**src/rtl/uart_pkg.sv**
```systemverilog
// uart_pkg: shared definitions for the UART transmit and receive paths.
//   tx_state_e  - transmitter frame state encoding
//   PARITY_*    - meaning of the parity_type control bit
//   LINE_IDLE, START_BIT, STOP_BIT - serial line levels
package uart_pkg;

    typedef enum logic [2:0] {
        IDLE   = 3'd0,
        START  = 3'd1,
        DATA   = 3'd2,
        PARITY = 3'd3,
        STOP   = 3'd4
    } tx_state_e;

    localparam logic PARITY_EVEN = 1'b0;
    localparam logic PARITY_ODD  = 1'b1;
    localparam logic LINE_IDLE   = 1'b1;
    localparam logic START_BIT   = 1'b0;
    localparam logic STOP_BIT    = 1'b1;

endpackage

```
**src/rtl/uart_transmitter_if.sv**
```systemverilog
// uart_transmitter_if: word-level handshake into the UART transmitter.
//   parallel_data  - word to transmit
//   data_valid     - parallel_data is valid this cycle
//   parity_type    - 1 = odd, 0 = even (captured with the word)
//   parity_enable  - 1 = frame carries a parity bit (captured with the word)
//   ready          - transmitter can take a word this cycle
// master: the word producer; slave: the transmitter.
interface uart_transmitter_if #(
    parameter int DATA_WIDTH = 8
);
    logic [DATA_WIDTH-1:0] parallel_data;
    logic                  data_valid;
    logic                  parity_type;
    logic                  parity_enable;
    logic                  ready;

    modport master (
        output parallel_data,
        output data_valid,
        output parity_type,
        output parity_enable,
        input  ready
    );

    modport slave (
        input  parallel_data,
        input  data_valid,
        input  parity_type,
        input  parity_enable,
        output ready
    );
endinterface

```
**src/rtl/uart_transmitter_parity_calculator.sv**
```systemverilog
// parity_calculator: combinational parity bit for a UART word.
//   data        - word whose bits are covered by the parity bit
//   parity_type - PARITY_EVEN or PARITY_ODD
//   parity_bit  - bit that makes the total count of ones even (or odd)
// Shared between the transmitter and the receive-side parity checker.
module parity_calculator
    import uart_pkg::*;
#(
    parameter int DATA_WIDTH = 8
) (
    input  logic [DATA_WIDTH-1:0] data,
    input  logic                  parity_type,
    output logic                  parity_bit
);

    // XOR reduction of the word: 1 when the word holds an odd number of ones.
    function automatic logic xor_reduce(input logic [DATA_WIDTH-1:0] d);
        logic acc;
        acc = 1'b0;
        for (int i = 0; i < DATA_WIDTH; i++) begin
            acc = acc ^ d[i];
        end
        return acc;
    endfunction

    logic data_xor_s;

    assign data_xor_s = xor_reduce(data);
    assign parity_bit = (parity_type == PARITY_EVEN) ? data_xor_s : ~data_xor_s;

endmodule

```
**src/rtl/uart_transmitter.sv**
```systemverilog
// uart_transmitter: serial UART transmitter, one line bit per clk cycle.
//   clk          - bit-rate clock
//   reset        - synchronous active-high reset
//   tx           - word handshake (slave side) with per-word parity controls
//   serial_data  - registered serial line, idle high
//   busy         - a frame is being shifted out
// Frame: start, DATA_WIDTH data bits LSB first, optional parity, stop.
// One word can wait in the holding register behind the frame in flight; it
// is started straight after the stop bit with no idle gap.
module uart_transmitter
    import uart_pkg::*;
#(
    parameter int DATA_WIDTH = 8
) (
    input  logic                 clk,
    input  logic                 reset,
    uart_transmitter_if.slave    tx,
    output logic                 serial_data,
    output logic                 busy
);

    localparam int              IDX_W    = $clog2(DATA_WIDTH);
    localparam logic [IDX_W-1:0] LAST_IDX = IDX_W'(DATA_WIDTH - 1);

    tx_state_e             state_r, state_s;
    logic [IDX_W-1:0]      index_r, index_s;
    logic [DATA_WIDTH-1:0] word_r, word_s;
    logic                  pen_r, pen_s;
    logic                  ptype_r, ptype_s;
    logic [DATA_WIDTH-1:0] hold_data_r, hold_data_s;
    logic                  hold_pen_r, hold_pen_s;
    logic                  hold_ptype_r, hold_ptype_s;
    logic                  hold_full_r, hold_full_s;
    logic                  serial_r, serial_s;
    logic                  busy_r, busy_s;
    logic                  ready_r, ready_s;
    logic                  accept_s;
    logic                  parity_bit_s;

    assign accept_s    = tx.data_valid & ready_r;
    assign tx.ready    = ready_r;
    assign serial_data = serial_r;
    assign busy        = busy_r;

    parity_calculator #(
        .DATA_WIDTH (DATA_WIDTH)
    ) u_parity (
        .data        (word_r),
        .parity_type (ptype_r),
        .parity_bit  (parity_bit_s)
    );

    // State, frame word and output registers; reset abandons any frame.
    always_ff @(posedge clk) begin
        if (reset) begin
            state_r      <= IDLE;
            index_r      <= '0;
            word_r       <= '0;
            pen_r        <= 1'b0;
            ptype_r      <= 1'b0;
            hold_data_r  <= '0;
            hold_pen_r   <= 1'b0;
            hold_ptype_r <= 1'b0;
            hold_full_r  <= 1'b0;
            serial_r     <= LINE_IDLE;
            busy_r       <= 1'b0;
            ready_r      <= 1'b1;
        end else begin
            state_r      <= state_s;
            index_r      <= index_s;
            word_r       <= word_s;
            pen_r        <= pen_s;
            ptype_r      <= ptype_s;
            hold_data_r  <= hold_data_s;
            hold_pen_r   <= hold_pen_s;
            hold_ptype_r <= hold_ptype_s;
            hold_full_r  <= hold_full_s;
            serial_r     <= serial_s;
            busy_r       <= busy_s;
            ready_r      <= ready_s;
        end
    end

    // Next-state, holding register and next line level.
    always_comb begin
        state_s      = state_r;
        index_s      = index_r;
        word_s       = word_r;
        pen_s        = pen_r;
        ptype_s      = ptype_r;
        hold_data_s  = hold_data_r;
        hold_pen_s   = hold_pen_r;
        hold_ptype_s = hold_ptype_r;
        hold_full_s  = hold_full_r;
        serial_s     = LINE_IDLE;

        // A word arriving mid-frame waits in the holding register.
        if (accept_s && ((state_r == START) || (state_r == DATA) || (state_r == PARITY))) begin
            hold_data_s  = tx.parallel_data;
            hold_pen_s   = tx.parity_enable;
            hold_ptype_s = tx.parity_type;
            hold_full_s  = 1'b1;
        end else begin
            hold_full_s  = hold_full_r;
        end

        case (state_r)
            IDLE: begin
                if (accept_s) begin
                    state_s = START;
                    word_s  = tx.parallel_data;
                    pen_s   = tx.parity_enable;
                    ptype_s = tx.parity_type;
                end else begin
                    state_s = IDLE;
                end
            end
            START: begin
                state_s = DATA;
                index_s = '0;
            end
            DATA: begin
                if (index_r == LAST_IDX) begin
                    state_s = pen_r ? PARITY : STOP;
                end else begin
                    index_s = index_r + 1'b1;
                end
            end
            PARITY: begin
                state_s = STOP;
            end
            STOP: begin
                // Held word wins; otherwise a same-cycle accept bypasses the
                // holding register so the line never idles between frames.
                if (hold_full_r) begin
                    state_s     = START;
                    word_s      = hold_data_r;
                    pen_s       = hold_pen_r;
                    ptype_s     = hold_ptype_r;
                    hold_full_s = 1'b0;
                end else if (accept_s) begin
                    state_s = START;
                    word_s  = tx.parallel_data;
                    pen_s   = tx.parity_enable;
                    ptype_s = tx.parity_type;
                end else begin
                    state_s = IDLE;
                end
            end
            default: begin
                state_s = IDLE;
            end
        endcase

        // Line level follows the next state so both registers move together.
        // Parity uses the current word: entering PARITY never reloads it.
        case (state_s)
            IDLE:    serial_s = LINE_IDLE;
            START:   serial_s = START_BIT;
            DATA:    serial_s = word_s[index_s];
            PARITY:  serial_s = parity_bit_s;
            STOP:    serial_s = STOP_BIT;
            default: serial_s = LINE_IDLE;
        endcase
    end

    assign busy_s  = (state_s != IDLE);
    assign ready_s = ~hold_full_s;

endmodule

```
**src/flat_wrapper.sv**
```systemverilog
// flat-port wrapper written by rule: the top's interface ports become plain ports
module uart_transmitter_flat import uart_pkg::*;
#(
    parameter int DATA_WIDTH = 8
)
  (clk, reset, serial_data, busy, tx_parallel_data, tx_data_valid, tx_parity_type, tx_parity_enable, tx_ready);
  uart_transmitter_if #(.DATA_WIDTH(DATA_WIDTH)) tx_i ();
  input  logic clk;
  input  logic reset;
  output logic serial_data;
  output logic busy;
  input wire logic [$bits(tx_i.parallel_data)-1:0] tx_parallel_data;
  input wire logic [$bits(tx_i.data_valid)-1:0] tx_data_valid;
  input wire logic [$bits(tx_i.parity_type)-1:0] tx_parity_type;
  input wire logic [$bits(tx_i.parity_enable)-1:0] tx_parity_enable;
  output wire logic [$bits(tx_i.ready)-1:0] tx_ready;
  assign tx_i.parallel_data = tx_parallel_data;
  assign tx_i.data_valid = tx_data_valid;
  assign tx_i.parity_type = tx_parity_type;
  assign tx_i.parity_enable = tx_parity_enable;
  assign tx_ready = tx_i.ready;
  uart_transmitter #(.DATA_WIDTH(DATA_WIDTH)) u_core (.clk(clk), .reset(reset), .tx(tx_i), .serial_data(serial_data), .busy(busy));
endmodule
```
**config.mk**
```make
export PLATFORM = ihp-sg13g2
export DESIGN_NAME = uart_transmitter_flat
export DESIGN_NICKNAME = d
export VERILOG_FILES = /design/src/rtl/uart_pkg.sv /design/src/rtl/uart_transmitter_if.sv /design/src/rtl/uart_transmitter_parity_calculator.sv /design/src/rtl/uart_transmitter.sv /design/src/flat_wrapper.sv
export SDC_FILE = /design/constraint.sdc
export NUM_CORES = 1
export LEC_CHECK = 0
export ABC_AREA = 1
export BUFFER_PORTS_ARGS = -buffer_cell sg13g2_buf_2
export CORE_MARGIN = 18
export CORE_UTILIZATION = 30
export DETAILED_ROUTE_END_ITERATION = 8
export SLEW_MARGIN = 20
export SYNTH_ARGS = -nofsm -noshare
export SYNTH_HDL_FRONTEND = slang
export SYNTH_HIERARCHICAL = 1
export SYNTH_SLANG_ARGS = --single-unit
```
**constraint.sdc**
```tcl
create_clock -name clk -period 2.4 [get_ports clk]
set_input_delay 0.72 -clock clk [delete_from_list [all_inputs] [get_ports clk]]
set_output_delay 0.72 -clock clk [all_outputs]
set_load 0.02 [all_outputs]
```
**ihp-sg13g2_excerpts/config.mk**
```make
# From ihp-sg13g2/config.mk (excerpt)
# A value set with ?= is a default, which the design's own settings replace.
export DONT_USE_CELLS += \
sg13g2_lgcp_1 \
sg13g2_sighold \
sg13g2_slgcp_1 \
sg13g2_dfrbp_2
export IO_PLACER_V ?= Metal2
export IO_PLACER_H ?= Metal3
export MIN_ROUTING_LAYER    ?= Metal2
export MAX_ROUTING_LAYER    ?= Metal5
```
**ihp-sg13g2_excerpts/tech.lef**
```lef
# From ihp-sg13g2/lef/sg13g2_tech.lef (excerpt)
LAYER Metal2
  TYPE ROUTING ;
  DIRECTION VERTICAL ;
  PITCH 0.48 ;
  WIDTH 0.20 ;
END Metal2
LAYER Metal3
  TYPE ROUTING ;
  DIRECTION HORIZONTAL ;
  PITCH 0.42 ;
  WIDTH 0.20 ;
END Metal3
LAYER Metal4
  TYPE ROUTING ;
  DIRECTION VERTICAL ;
  PITCH 0.48 ;
  WIDTH 0.20 ;
END Metal4
LAYER Metal5
  TYPE ROUTING ;
  DIRECTION HORIZONTAL ;
  PITCH 0.42 ;
  WIDTH 0.20 ;
END Metal5
# From ihp-sg13g2/lef/sg13g2_stdcell.lef (excerpt)
SITE CoreSite
  CLASS CORE ;
  SIZE 0.48 BY 3.78 ;
END CoreSite
```
**ihp-sg13g2_excerpts/setRC.tcl**
```tcl
# From ihp-sg13g2/setRC.tcl (excerpt)
# Resistance in kohm and capacitance in pF, per um of wire. Final timing uses extracted values instead.
set_layer_rc -layer Metal2 -resistance 2.53519E-03 -capacitance 1.69121E-04
set_layer_rc -layer Metal3 -resistance 1.54329E-03 -capacitance 1.82832E-04
set_layer_rc -layer Metal4 -resistance 6.31424E-04 -capacitance 1.66454E-04
set_layer_rc -layer Metal5 -resistance 6.84051E-04 -capacitance 8.57431E-05
set_wire_rc -signal -resistance 2.07259E-03 -capacitance 1.73072E-04
set_wire_rc -clock -resistance 2.48603E-03 -capacitance 1.44812E-04
```
**ihp-sg13g2_excerpts/cells.lib**
```liberty
/* Parts of the Liberty data used for synthesis and timing (excerpt, values as in the source).
   Cells: for some kinds of gate, the type with the most instances after synthesis of run 1. It also
   covers part of the worst setup path after synthesis of run 1. Delay tables are given for some
   arcs of that path. Everything else is left out. */
/* ihp-sg13g2/lib/sg13g2_stdcell_typ_1p20V_25C.lib */
library (sg13g2_stdcell_typ_1p20V_25C) {
  delay_model : table_lookup;
  capacitive_load_unit (1,pf);
  leakage_power_unit : "1pW";
  time_unit : "1ns";
  voltage_unit : "1V";
  nom_temperature : 25;
  nom_voltage : 1.2;
  operating_conditions (sg13g2_stdcell_typ_1p20V_25C) {
    process : 1;
    temperature : 25;
    voltage : 1.2;
  }
  lu_table_template (TIMING_DELAY_7x7ds1) {
    variable_1 : input_net_transition;
    variable_2 : total_output_net_capacitance;
  }
  cell (sg13g2_dfrbpq_1) {
    area : 48.9888;
    cell_leakage_power : 510.516;
    pin (Q) {
      direction : "output";
      function : "IQ";
    }
    pin (CLK) {
      direction : "input";
      capacitance : 0.00276968;
    }
    pin (D) {
      direction : "input";
      capacitance : 0.00141962;
    }
    pin (RESET_B) {
      direction : "input";
      capacitance : 0.00508666;
    }
    ff (IQ,IQN) {
      clear : "RESET_B'";
      clocked_on : "CLK";
      next_state : "D";
    }
  }
  cell (sg13g2_inv_1) {
    area : 5.4432;
    cell_leakage_power : 63.0032;
    pin (Y) {
      direction : "output";
      function : "!(A)";
    }
    pin (A) {
      direction : "input";
      capacitance : 0.00286745;
    }
  }
  cell (sg13g2_nand2_1) {
    area : 7.2576;
    pin (Y) {
      direction : "output";
      function : "!(A*B)";
      timing () {
        related_pin : "A";
        timing_sense : negative_unate;
        timing_type : combinational;
        cell_fall (TIMING_DELAY_7x7ds1) {
          index_1 ("0.0186, 0.0966, 0.174, 0.3294, 0.6408, 1.263, 2.5074");
          index_2 ("0.001, 0.0234, 0.039, 0.0648, 0.108, 0.18, 0.3");
          values ( \
            "0.0301493, 0.124142, 0.187883, 0.29313, 0.469409, 0.762919, 1.25192", \
            "0.0529312, 0.165599, 0.230177, 0.335584, 0.511926, 0.805905, 1.2946", \
            "0.0657727, 0.201198, 0.27019, 0.377409, 0.55381, 0.84744, 1.33675", \
            "0.083334, 0.257155, 0.338092, 0.455491, 0.636576, 0.930417, 1.41947", \
            "0.108238, 0.339725, 0.442995, 0.58445, 0.789091, 1.09727, 1.58804", \
            "0.142924, 0.458353, 0.594399, 0.778627, 1.03151, 1.38982, 1.91688", \
            "0.191579, 0.617376, 0.80621, 1.05328, 1.38733, 1.84044, 2.47157" \
          );
        }
      }
    }
    pin (A) {
      direction : "input";
      capacitance : 0.00288593;
    }
    pin (B) {
      direction : "input";
      capacitance : 0.00297812;
    }
  }
  cell (sg13g2_nor2_1) {
    area : 7.2576;
    cell_leakage_power : 82.9235;
    pin (Y) {
      direction : "output";
      function : "!(A+B)";
    }
    pin (A) {
      direction : "input";
      capacitance : 0.00304068;
    }
    pin (B) {
      direction : "input";
      capacitance : 0.00291906;
    }
  }
  cell (sg13g2_nor2_2) {
    area : 10.8864;
    pin (Y) {
      direction : "output";
      function : "!(A+B)";
      timing () {
        related_pin : "B";
        timing_sense : negative_unate;
        timing_type : combinational;
        cell_rise (TIMING_DELAY_7x7ds1) {
          index_1 ("0.0186, 0.0966, 0.174, 0.3294, 0.6408, 1.263, 2.5074");
          index_2 ("0.001, 0.0234, 0.039, 0.0648, 0.108, 0.18, 0.3");
          values ( \
            "0.0310609, 0.0993172, 0.144975, 0.219761, 0.344584, 0.552478, 0.899323", \
            "0.0515849, 0.133242, 0.179925, 0.255235, 0.380412, 0.588677, 0.935714", \
            "0.062146, 0.161613, 0.212425, 0.289809, 0.415365, 0.623506, 0.970105", \
            "0.0767924, 0.204997, 0.266687, 0.354271, 0.486423, 0.696637, 1.04305", \
            "0.0960221, 0.26652, 0.346924, 0.456857, 0.612191, 0.839146, 1.19266", \
            "0.121341, 0.34647, 0.454533, 0.599503, 0.797765, 1.07213, 1.46405", \
            "0.153764, 0.45101, 0.594452, 0.790402, 1.05603, 1.41106, 1.90204" \
          );
        }
      }
    }
    pin (A) {
      direction : "input";
      capacitance : 0.00580332;
    }
    pin (B) {
      direction : "input";
      capacitance : 0.00560432;
    }
  }
}
```
# --- The excerpt's cells in the synthesized netlist of run 1 ---
synth_cells_by_type:
  columns: ["lib_cell", "count", "area_um2"]
  rows:
  - ["dfrbpq_1", 30, 1469.7]
  - ["inv_1", 29, 157.9]
  - ["nor2_1", 25, 181.4]
  - ["nand2_1", 24, 174.2]
  - ["nor2_2", 4, 43.5]
  - ["types not in the excerpt (18)", 99, 961.6]
  - ["all cells", 211, 2988.2]

# --- Worst setup path after synthesis of run 1, arc by arc ---
# OpenSTA, ideal clock, no wires.
synth_path_start:
  path_type: "input to register"
  input_arrival_ns: 0.7200
synth_arcs:
  columns: ["lib_cell", "arc", "edge_in_out", "input_slew_ns", "fanout", "load_cap_pF", "cell_delay_ns"]
  rows:
  - ["nand2_2", "A -> Y", "rise -> fall", 0.0000, 5, 0.0178, 0.0578]
  - ["inv_1", "A -> Y", "fall -> rise", 0.0756, 2, 0.0058, 0.0522]
  - ["nand2_1", "A -> Y", "rise -> fall", 0.0428, 3, 0.0113, 0.0830]
  - ["nand2_2", "B -> Y", "fall -> rise", 0.0841, 6, 0.0208, 0.0802]
  - ["nor2b_1", "A -> Y", "rise -> fall", 0.0670, 1, 0.0055, 0.0484]
  - ["nor2_2", "B -> Y", "fall -> rise", 0.0335, 2, 0.0059, 0.0505]
  - ["nand3_1", "A -> Y", "rise -> fall", 0.0449, 1, 0.0030, 0.0651]
  - ["a21oi_1", "A2 -> Y", "fall -> rise", 0.0545, 1, 0.0029, 0.0794]
  - ["nand2_1", "A -> Y", "rise -> fall", 0.0598, 1, 0.0029, 0.0510]
  - ["nand3_1", "B -> Y", "fall -> rise", 0.0370, 1, 0.0029, 0.0418]
  - ["nand2_1", "A -> Y", "rise -> fall", 0.0343, 1, 0.0014, 0.0366]
synth_capture:
  arrival_time_ns: 1.3660
  required_time_ns: 2.2804
  slack_ns: 0.9144

==> impl_results.md, run 1 <==
- DR pass1 iterations: 4
- WL/cell: 18.26 um
- Final setup viols: 0
- Initial antenna violation count: 0
- Gr usage total: 4.196%
- Vias in the first global route: 1468
- Area Growth Syn to Fin: 17.06%
- Clock slew at reported path FFs: 0.04 ns
- Mapped cell area: 2988 um^2
- Commonest non-fill, non-tap cell in the layout: inv_1
- Post-synthesis sequential area ratio: 49.18%
- Nets: 282
- Leading cell types in the layout, fill and taps excluded: inv_1 (31), dfrbpq_1 (30), tiehi (30)
- Critical-path top delay cell: nor3_1
- Sequential Power Share: 66.3%
- Commonest register cell after synthesis: dfrbpq_1
- Share of cells above drive strength 1: 14.87%
- Fraction of synthesized area in multiplexers: 0%
- Synth Register Bits: 30
- Post-Synthesis Cells: 211
- # rows: 26
- Gpl congestion: 0.4505
- Crit Path Class: in -> reg
- Unrepaired setup endpoints after global routing: no
- Starting density of the core: 30.60%
- Simple-Gate Fraction of Synth Area: 28.96%
- Switch share: 17.93%
- Chip Width: 135.8 um
- Layout fillers: 665
- Critical-path cell list: buf_2 > nand2_2 > nor3_1 > inv_1 > buf_1 > o21ai_1 > a21oi_1
- Gate power share: 9.6%
- Final Non-Filler Cells: 269
- Leakage: 398.4 nW
- Crit share post-route: 63.95%
- Hold Crit Class: reg -> reg
- Slew @ Worst Pin: 0.3470 ns
- H-tree depth: 3
- Internal Power: 0.8853 mW
- Warning count from the yosys run: 5
- Compound-Gate Fraction of Synth Area: 12.44%
- Final HPWL from detailed placement: 4.006 mm
- Hold Crit Start: u_core/hold_data_r[1]$_SDFFE_PP0P_
- Finished Cell Area: 3498 um^2
- Largest net degree at the start of global routing: 9
- Metal2 wire length: 2.839 mm
- Peak supply drop: 0.002517 V
- Startpoint Class: primary input
- CTS tree: built
- Fraction of synthesized cell area in xor and xnor cells: 2.914%
- Fmax: 0.6516 GHz
- Reg2reg start: u_core/state_r[2]$_SDFF_PP0_
- Grt total ovfl: 0
- MaxCap Viol Count: 0
- Largest family of logic cells by synthesized area: simple AND/OR/NAND/NOR gates
- Clock sink total: 30
- Area of the multi-input gates: 1325 um^2
- Clk_skew: 0.003932 ns
- Final Hold Viols: 0
- Inst Count DP: 258
- Mapped Avg Cell Area: 14.16 um^2
- Worst Path Required: 2.50 ns
- Crit path from: tx_data_valid
- Minimum hold slack: 0.2990 ns
- Worst skew pair latency: 0.22 ns
- First-pass GRT wire length: 8.359 mm
- Hold buffers post-CTS: 0
- Fin crit period: 1.535 ns
- Critical path capture point type: flip-flop
- Vias/cell: 5.204
- Core area: 9765 um^2
- Placed instance area: 3357 um^2
- Die height: 135.8 um
- Max-fanout violation count: 0
- Setup TNS: 0 ns
- Clk buf depth: 2
- N_diodes: 0
- Routed Wire Length: 4.913 mm
- Crit path largest cell delay: 0.31 ns
- Max FO, Critical Path: 8
- Flop-to-flop setup slack: 1.05 ns
- PostCTS Resize Cnt: 0
- Clock power frac: 24.1%
- Slew headroom: 86.16%
- Register area: 1470 um^2
- Cell variety after synth: 23
- NetSw: 0.1935 mW
- Post-CTS setup buffers: 0
- PortBufs: 15
- Initial DRC count: 83
- Residual DRC: 0
- Pwr Density: 308.5 nW/um^2
- DIE AREA: 18440 um^2
- Vias: 1400
- Status: finished clean
- Metal4 wire length: 48 um
- ANT nets after route: 0
- I/O Pins: 16
- Pins Over Slew Limit: 0
- Metal3 wire length: 2.025 mm
- # Taps: 0
- Num CTS Buffers: 9
- CP arrival: 1.63 ns
- Clock root cell: buf_4
==> cells by family (layout without fill, tap and decap cells) <==
logic type / after synthesis / in the layout
buffers and inverters: 33 / 62
AO/OA/AOI/OAI: 40 / 40
XOR/XNOR: 6 / 6
AND/OR/NAND/NOR: 101 / 101
flip-flops: 30 / 30
other: 1 / 30
==> routing by layer <==
layer   track usage, %  share of wire (%)
Metal5               0                  0
Metal4               0               0.98
Metal3           6.115                 41
Metal2           11.29                 58
==> flip-flops by register name, indices dropped and copies added, names as in the netlist, 3 cells and up <==
register / flops
u_core/hold_data_r: 8
u_core/word_r: 8
u_core/index_r: 3
u_core/state_r: 3
==> Yosys cell counts (3+ instances only) <==
| library cell | number | area share [%] |
|---|---|---|
| xnor2_1 | 4 | 1.9 |
| inv_1 | 29 | 5.3 |
| nor2_2 | 4 | 1.5 |
| o21ai_1 | 14 | 4.3 |
| nand2_1 | 24 | 5.8 |
| buf_1 | 3 | 0.73 |
| nor2b_1 | 8 | 2.4 |
| nor2_1 | 25 | 6.1 |
| dfrbpq_1 | 30 | 49 |
| nand2_2 | 8 | 2.9 |
| nor3_1 | 6 | 1.8 |
| nand3_1 | 20 | 6.1 |
| a21oi_1 | 23 | 7.0 |
==> power groups by stage <==
stage	clock network, mW	logic [mW]	registers, mW
after floorplan	0	0.0730	0.723
after CTS	0.266	0.105	0.716
after detailed placement	0	0.105	0.723
after global placement	0	0.102	0.723
after global routing	0.293	0.120	0.717
final	0.260	0.104	0.716
==> through the flow <==
step                      power [mW]  setup slack, ns  util (%)
after floorplan               0.7958           0.9144         -
after global placement        0.8251           0.6759     34.37
after detailed placement      0.8279           0.6571     34.37
after CTS                      1.087           0.8848     35.82
after global routing           1.130           0.7594     35.82
final                          1.079           0.8652     35.82
==> critical path, delay by kind of cell <==
kind            cells  cell delay, ns
buf+inv             3            0.36
compound gates      2            0.16
simple gates        2            0.39
==> final cells by class <==
cell class	instances	share of cell area, %
clock buffer	9	3.734
multi-input combinational	147	37.86
sequential	30	42.01
timing repair buffer	21	5.135
tie	30	6.224
inverter	30	4.720
clock inverter	2	0.3112
==> worst paths after layout <==
| check | depth (start not counted) | endpoint |
|---|---|---|
| max | 7 | u_core/hold_data_r[5]$_SDFFE_PP0P_ |
| min | 2 | u_core/hold_data_r[1]$_SDFFE_PP0P_ |
| max reg2reg | 12 | u_core/serial_data$_SDFF_PP1_ |
| min reg2reg | 2 | u_core/hold_data_r[1]$_SDFFE_PP0P_ |
(Power assumes the default switching activity.)
==> run 2, diff against run 1 <==
--- a/config.mk
+++ b/config.mk
@@ -5,7 +5,7 @@
 export SDC_FILE = /design/constraint.sdc
 export NUM_CORES = 1
 export LEC_CHECK = 0
-export ABC_AREA = 1
+export ABC_AREA = 0
 export BUFFER_PORTS_ARGS = -buffer_cell sg13g2_buf_2
 export CORE_MARGIN = 18
 export CORE_UTILIZATION = 30
==> constraint.sdc (replaced) <==
create_clock -name clk -period 1.26 [get_ports clk]
set_input_delay 0.378 -clock clk [delete_from_list [all_inputs] [get_ports clk]]
set_output_delay 0.378 -clock clk [all_outputs]
set_load 0.02 [all_outputs]
==> run 2 against run 1 <==
The run now ends with setup timing unresolved. Die area fell by 2.7%. Setup slack got worse by 0.87 ns. Clock skew about the same. Clock power is 89% higher. Hold slack improved by 0.015 ns. Area after synthesis decreased by 3.7%. Non-clock buffer count is 46 higher. Sequential power is 94% higher. Cell count shrank 1.9%. Critical path depth is 1 higher. Sequential cell count is the same. Power increased by 110%.
==> impl_results.md, run 2 <==
- Worst Path Required: 1.36 ns
- N_diodes: 0
- Failing checks: setup timing
- Post-synthesis sequential area ratio: 51.07%
- Layout fillers: 604
- Clk_skew: 0.004125 ns
- Synth Register Bits: 30
- Kind of cell adding the most delay to the critical path: multiplexers
- Pre-CTS WS: -0.1986 ns
- Starting density of the core: 31.25%
- Overall Power: 2.223 mW
- Peak supply drop: 0.002884 V
- Metal4 wire length: 45 um
- Finished Cell Area: 3730 um^2
- Fmax: 0.7915 GHz
- Leakage: 352.7 nW
- Vias: 1330
- Synth top area cells: dfrbpq_1 (51%), nor2_1 (6.3%), a21oi_1 (5.0%), a221oi_1 (4.5%), nor2b_1 (4.1%)
- Clock root cell: buf_4
- Crit Path Class: reg -> reg
- Leading cell types in the layout, fill and taps excluded: buf_1 (41), tiehi (30), dfrbpq_1 (27)
- Commonest register cell after synthesis: dfrbpq_1
- Reg2reg start: u_core/state_r[2]$_SDFF_PP0_
- Chip Width: 133.9 um
- Clk buf depth: 2
- Area Growth Syn to Fin: 29.63%
- MaxCap Viol Count: 0
- Register area: 1475 um^2
- Crit share post-route: 100.3%
- Placed instance area: 3440 um^2
- Slew headroom: 92.95%
- Nets: 277
- Reg-to-reg endpoint: u_core/serial_data$_SDFF_PP1_
- Final setup viols: 1
- Worst setup margin: -0.003463 ns
- WL/cell: 19.02 um
- Gr usage total: 4.174%
- # rows: 25
- Worst Reg-to-Reg Cells: 8
- Fin crit period: 1.263 ns
- Flop-to-flop setup slack: -0.003 ns
- Status: finished, violations left
- Hold Crit Start: u_core/hold_pen_r$_SDFFE_PP0P_
- Grt total ovfl: 0
- Count leader, synth: dfrbpq_1
- Share of cells above drive strength 1: 16.29%
- Final Non-Filler Cells: 264
- Hold buffers post-CTS: 0
- Minimum hold slack: 0.3143 ns
- Final HPWL from detailed placement: 3.863 mm
- Mapped cell area: 2878 um^2
- Max-fanout violation count: 0
- Metal2 wire length: 2.874 mm
- Initial DRC count: 46
- Slew @ Worst Pin: 0.1768 ns
- Most frequent cells after synthesis: dfrbpq_1 (30), nor2_1 (25), a21oi_1 (16)
- Gpl congestion: 0.4546
- DR pass1 iterations: 4
- PortBufs: 15
- I/O Pins: 16
- Vias in the first global route: 1405
- Critical-path cell list: and2_2 > buf_1 > buf_2 > and3_1 > a221oi_1 > mux2_1 > mux4_1 > o21ai_1
- Startpoint Class: flip-flop
- H-tree depth: 3
- DIE AREA: 17940 um^2
- Warning count from the yosys run: 5
- ANT nets after route: 0
- Pins Over Slew Limit: 0
- Hold Crit Class: reg -> reg
- Die height: 133.9 um
- First-pass GRT wire length: 7.977 mm
- Largest net degree at the start of global routing: 9
- Post-synth top area share: 51.07%
- Clock slew at reported path FFs: 0.04 ns
- Core area: 9208 um^2
- Setup TNS: -0.003463 ns
- Pwr Density: 595.9 nW/um^2
- Hold EP: u_core/hold_pen_r$_SDFFE_PP0P_
- CTS tree: built
- Max FO, Critical Path: 8
- CP Buf/Inv Count: 2
- Inst Count DP: 238
- Fin util: 40.51%
- Commonest non-fill, non-tap cell in the layout: buf_1
- Post-Synthesis Cells: 169
- Area of the multi-input gates: 1272 um^2
- Clock sink total: 30
- Cell variety after synth: 30
- Num CTS Buffers: 9
- # Taps: 0
- Worst skew pair latency: 0.22 ns
- Final Hold Viols: 0
- Critical-path top delay cell: dfrbpq_2
- WHS Path Cells: 2
- Crit path largest cell delay: 0.21 ns
- Initial antenna violation count: 0
- Largest registers: u_core/hold_data_r: 8 flops, u_core/word_r: 8 flops
- CP arrival: 1.36 ns
- Routed Wire Length: 5.020 mm
- Unrepaired setup endpoints after global routing: yes
- Mapped Avg Cell Area: 17.03 um^2
- Vias/cell: 5.038
- Residual DRC: 0
- Synth area leader: dfrbpq_1
- Metal3 wire length: 2.100 mm
- Critical path capture point type: flip-flop
[run 2: changes by cell type after synthesis, moves of 8 or more]
cell	before	now
nand2_2	8	0
inv_1	29	5
nand3_1	20	1
nand2_1	24	9
and3_1	0	8
a221oi_1	0	9
[run 2: timing repair]
item,CTS,global route
gates resized for setup,6,3
setup buffers,11,5
pin swaps,7,6
endpoints found under the setup margin,1,1
[run 2: cells by family after synthesis]
| group | count (synthesis) | share of synthesized area (%) |
|---|---|---|
| buf+inv | 17 | 4.855 |
| xor+xnor | 8 | 4.035 |
| simple gates | 72 | 22.51 |
| compound gates | 36 | 13.43 |
| mux | 5 | 3.846 |
| other cells | 1 | 0.2522 |
| flops | 30 | 51.07 |
[run 2: cell type report]
cell class / instances / share of cell area [%]
flip-flops and latches: 30 / 39.54
clock inverters: 2 / 0.2918
tie cells: 30 / 5.837
inverters: 5 / 0.7296
repair buffers: 67 / 16.00
clock buffers: 9 / 3.502
multi-input cells: 121 / 34.10
[run 2: tightest hold or removal path, cell delays in order (launching register included)]
cell and delay [ns]:
dfrbpq_1 0.18, nand2b_1 0.04, a21oi_1 0.05
[run 2: per-layer routing]
metal | up-vias | share of wire, % | GRT usage (%)
Metal1 | 765 | - | -
Metal2 | 555 | 57 | 9.974
Metal3 | 10 | 42 | 7.053
Metal4 | 0 | 0.90 | 0
Metal5 | - | 0 | 0
[run 2: worst max path at each step]
stage,startpoint,to,cells past startpoint
CTS,u_core/state_r[0]$_SDFF_PP0_,u_core/serial_data$_SDFF_PP1_,7
floorplan,tx_data_valid,u_core/serial_data$_SDFF_PP1_,6
detailed placement,tx_data_valid,u_core/serial_data$_SDFF_PP1_,8
finish,u_core/state_r[2]$_SDFF_PP0_,u_core/serial_data$_SDFF_PP1_,8
global placement,tx_data_valid,u_core/serial_data$_SDFF_PP1_,8
global route,u_core/state_r[2]$_SDFF_PP0_,u_core/serial_data$_SDFF_PP1_,8
[run 2: report_power, final]
| group | switching, mW | internal (mW) |
|---|---|---|
| Clock | 0.227 | 0.265 |
| Combinational | 0.160 | 0.179 |
| Sequential | 0.0240 | 1.37 |
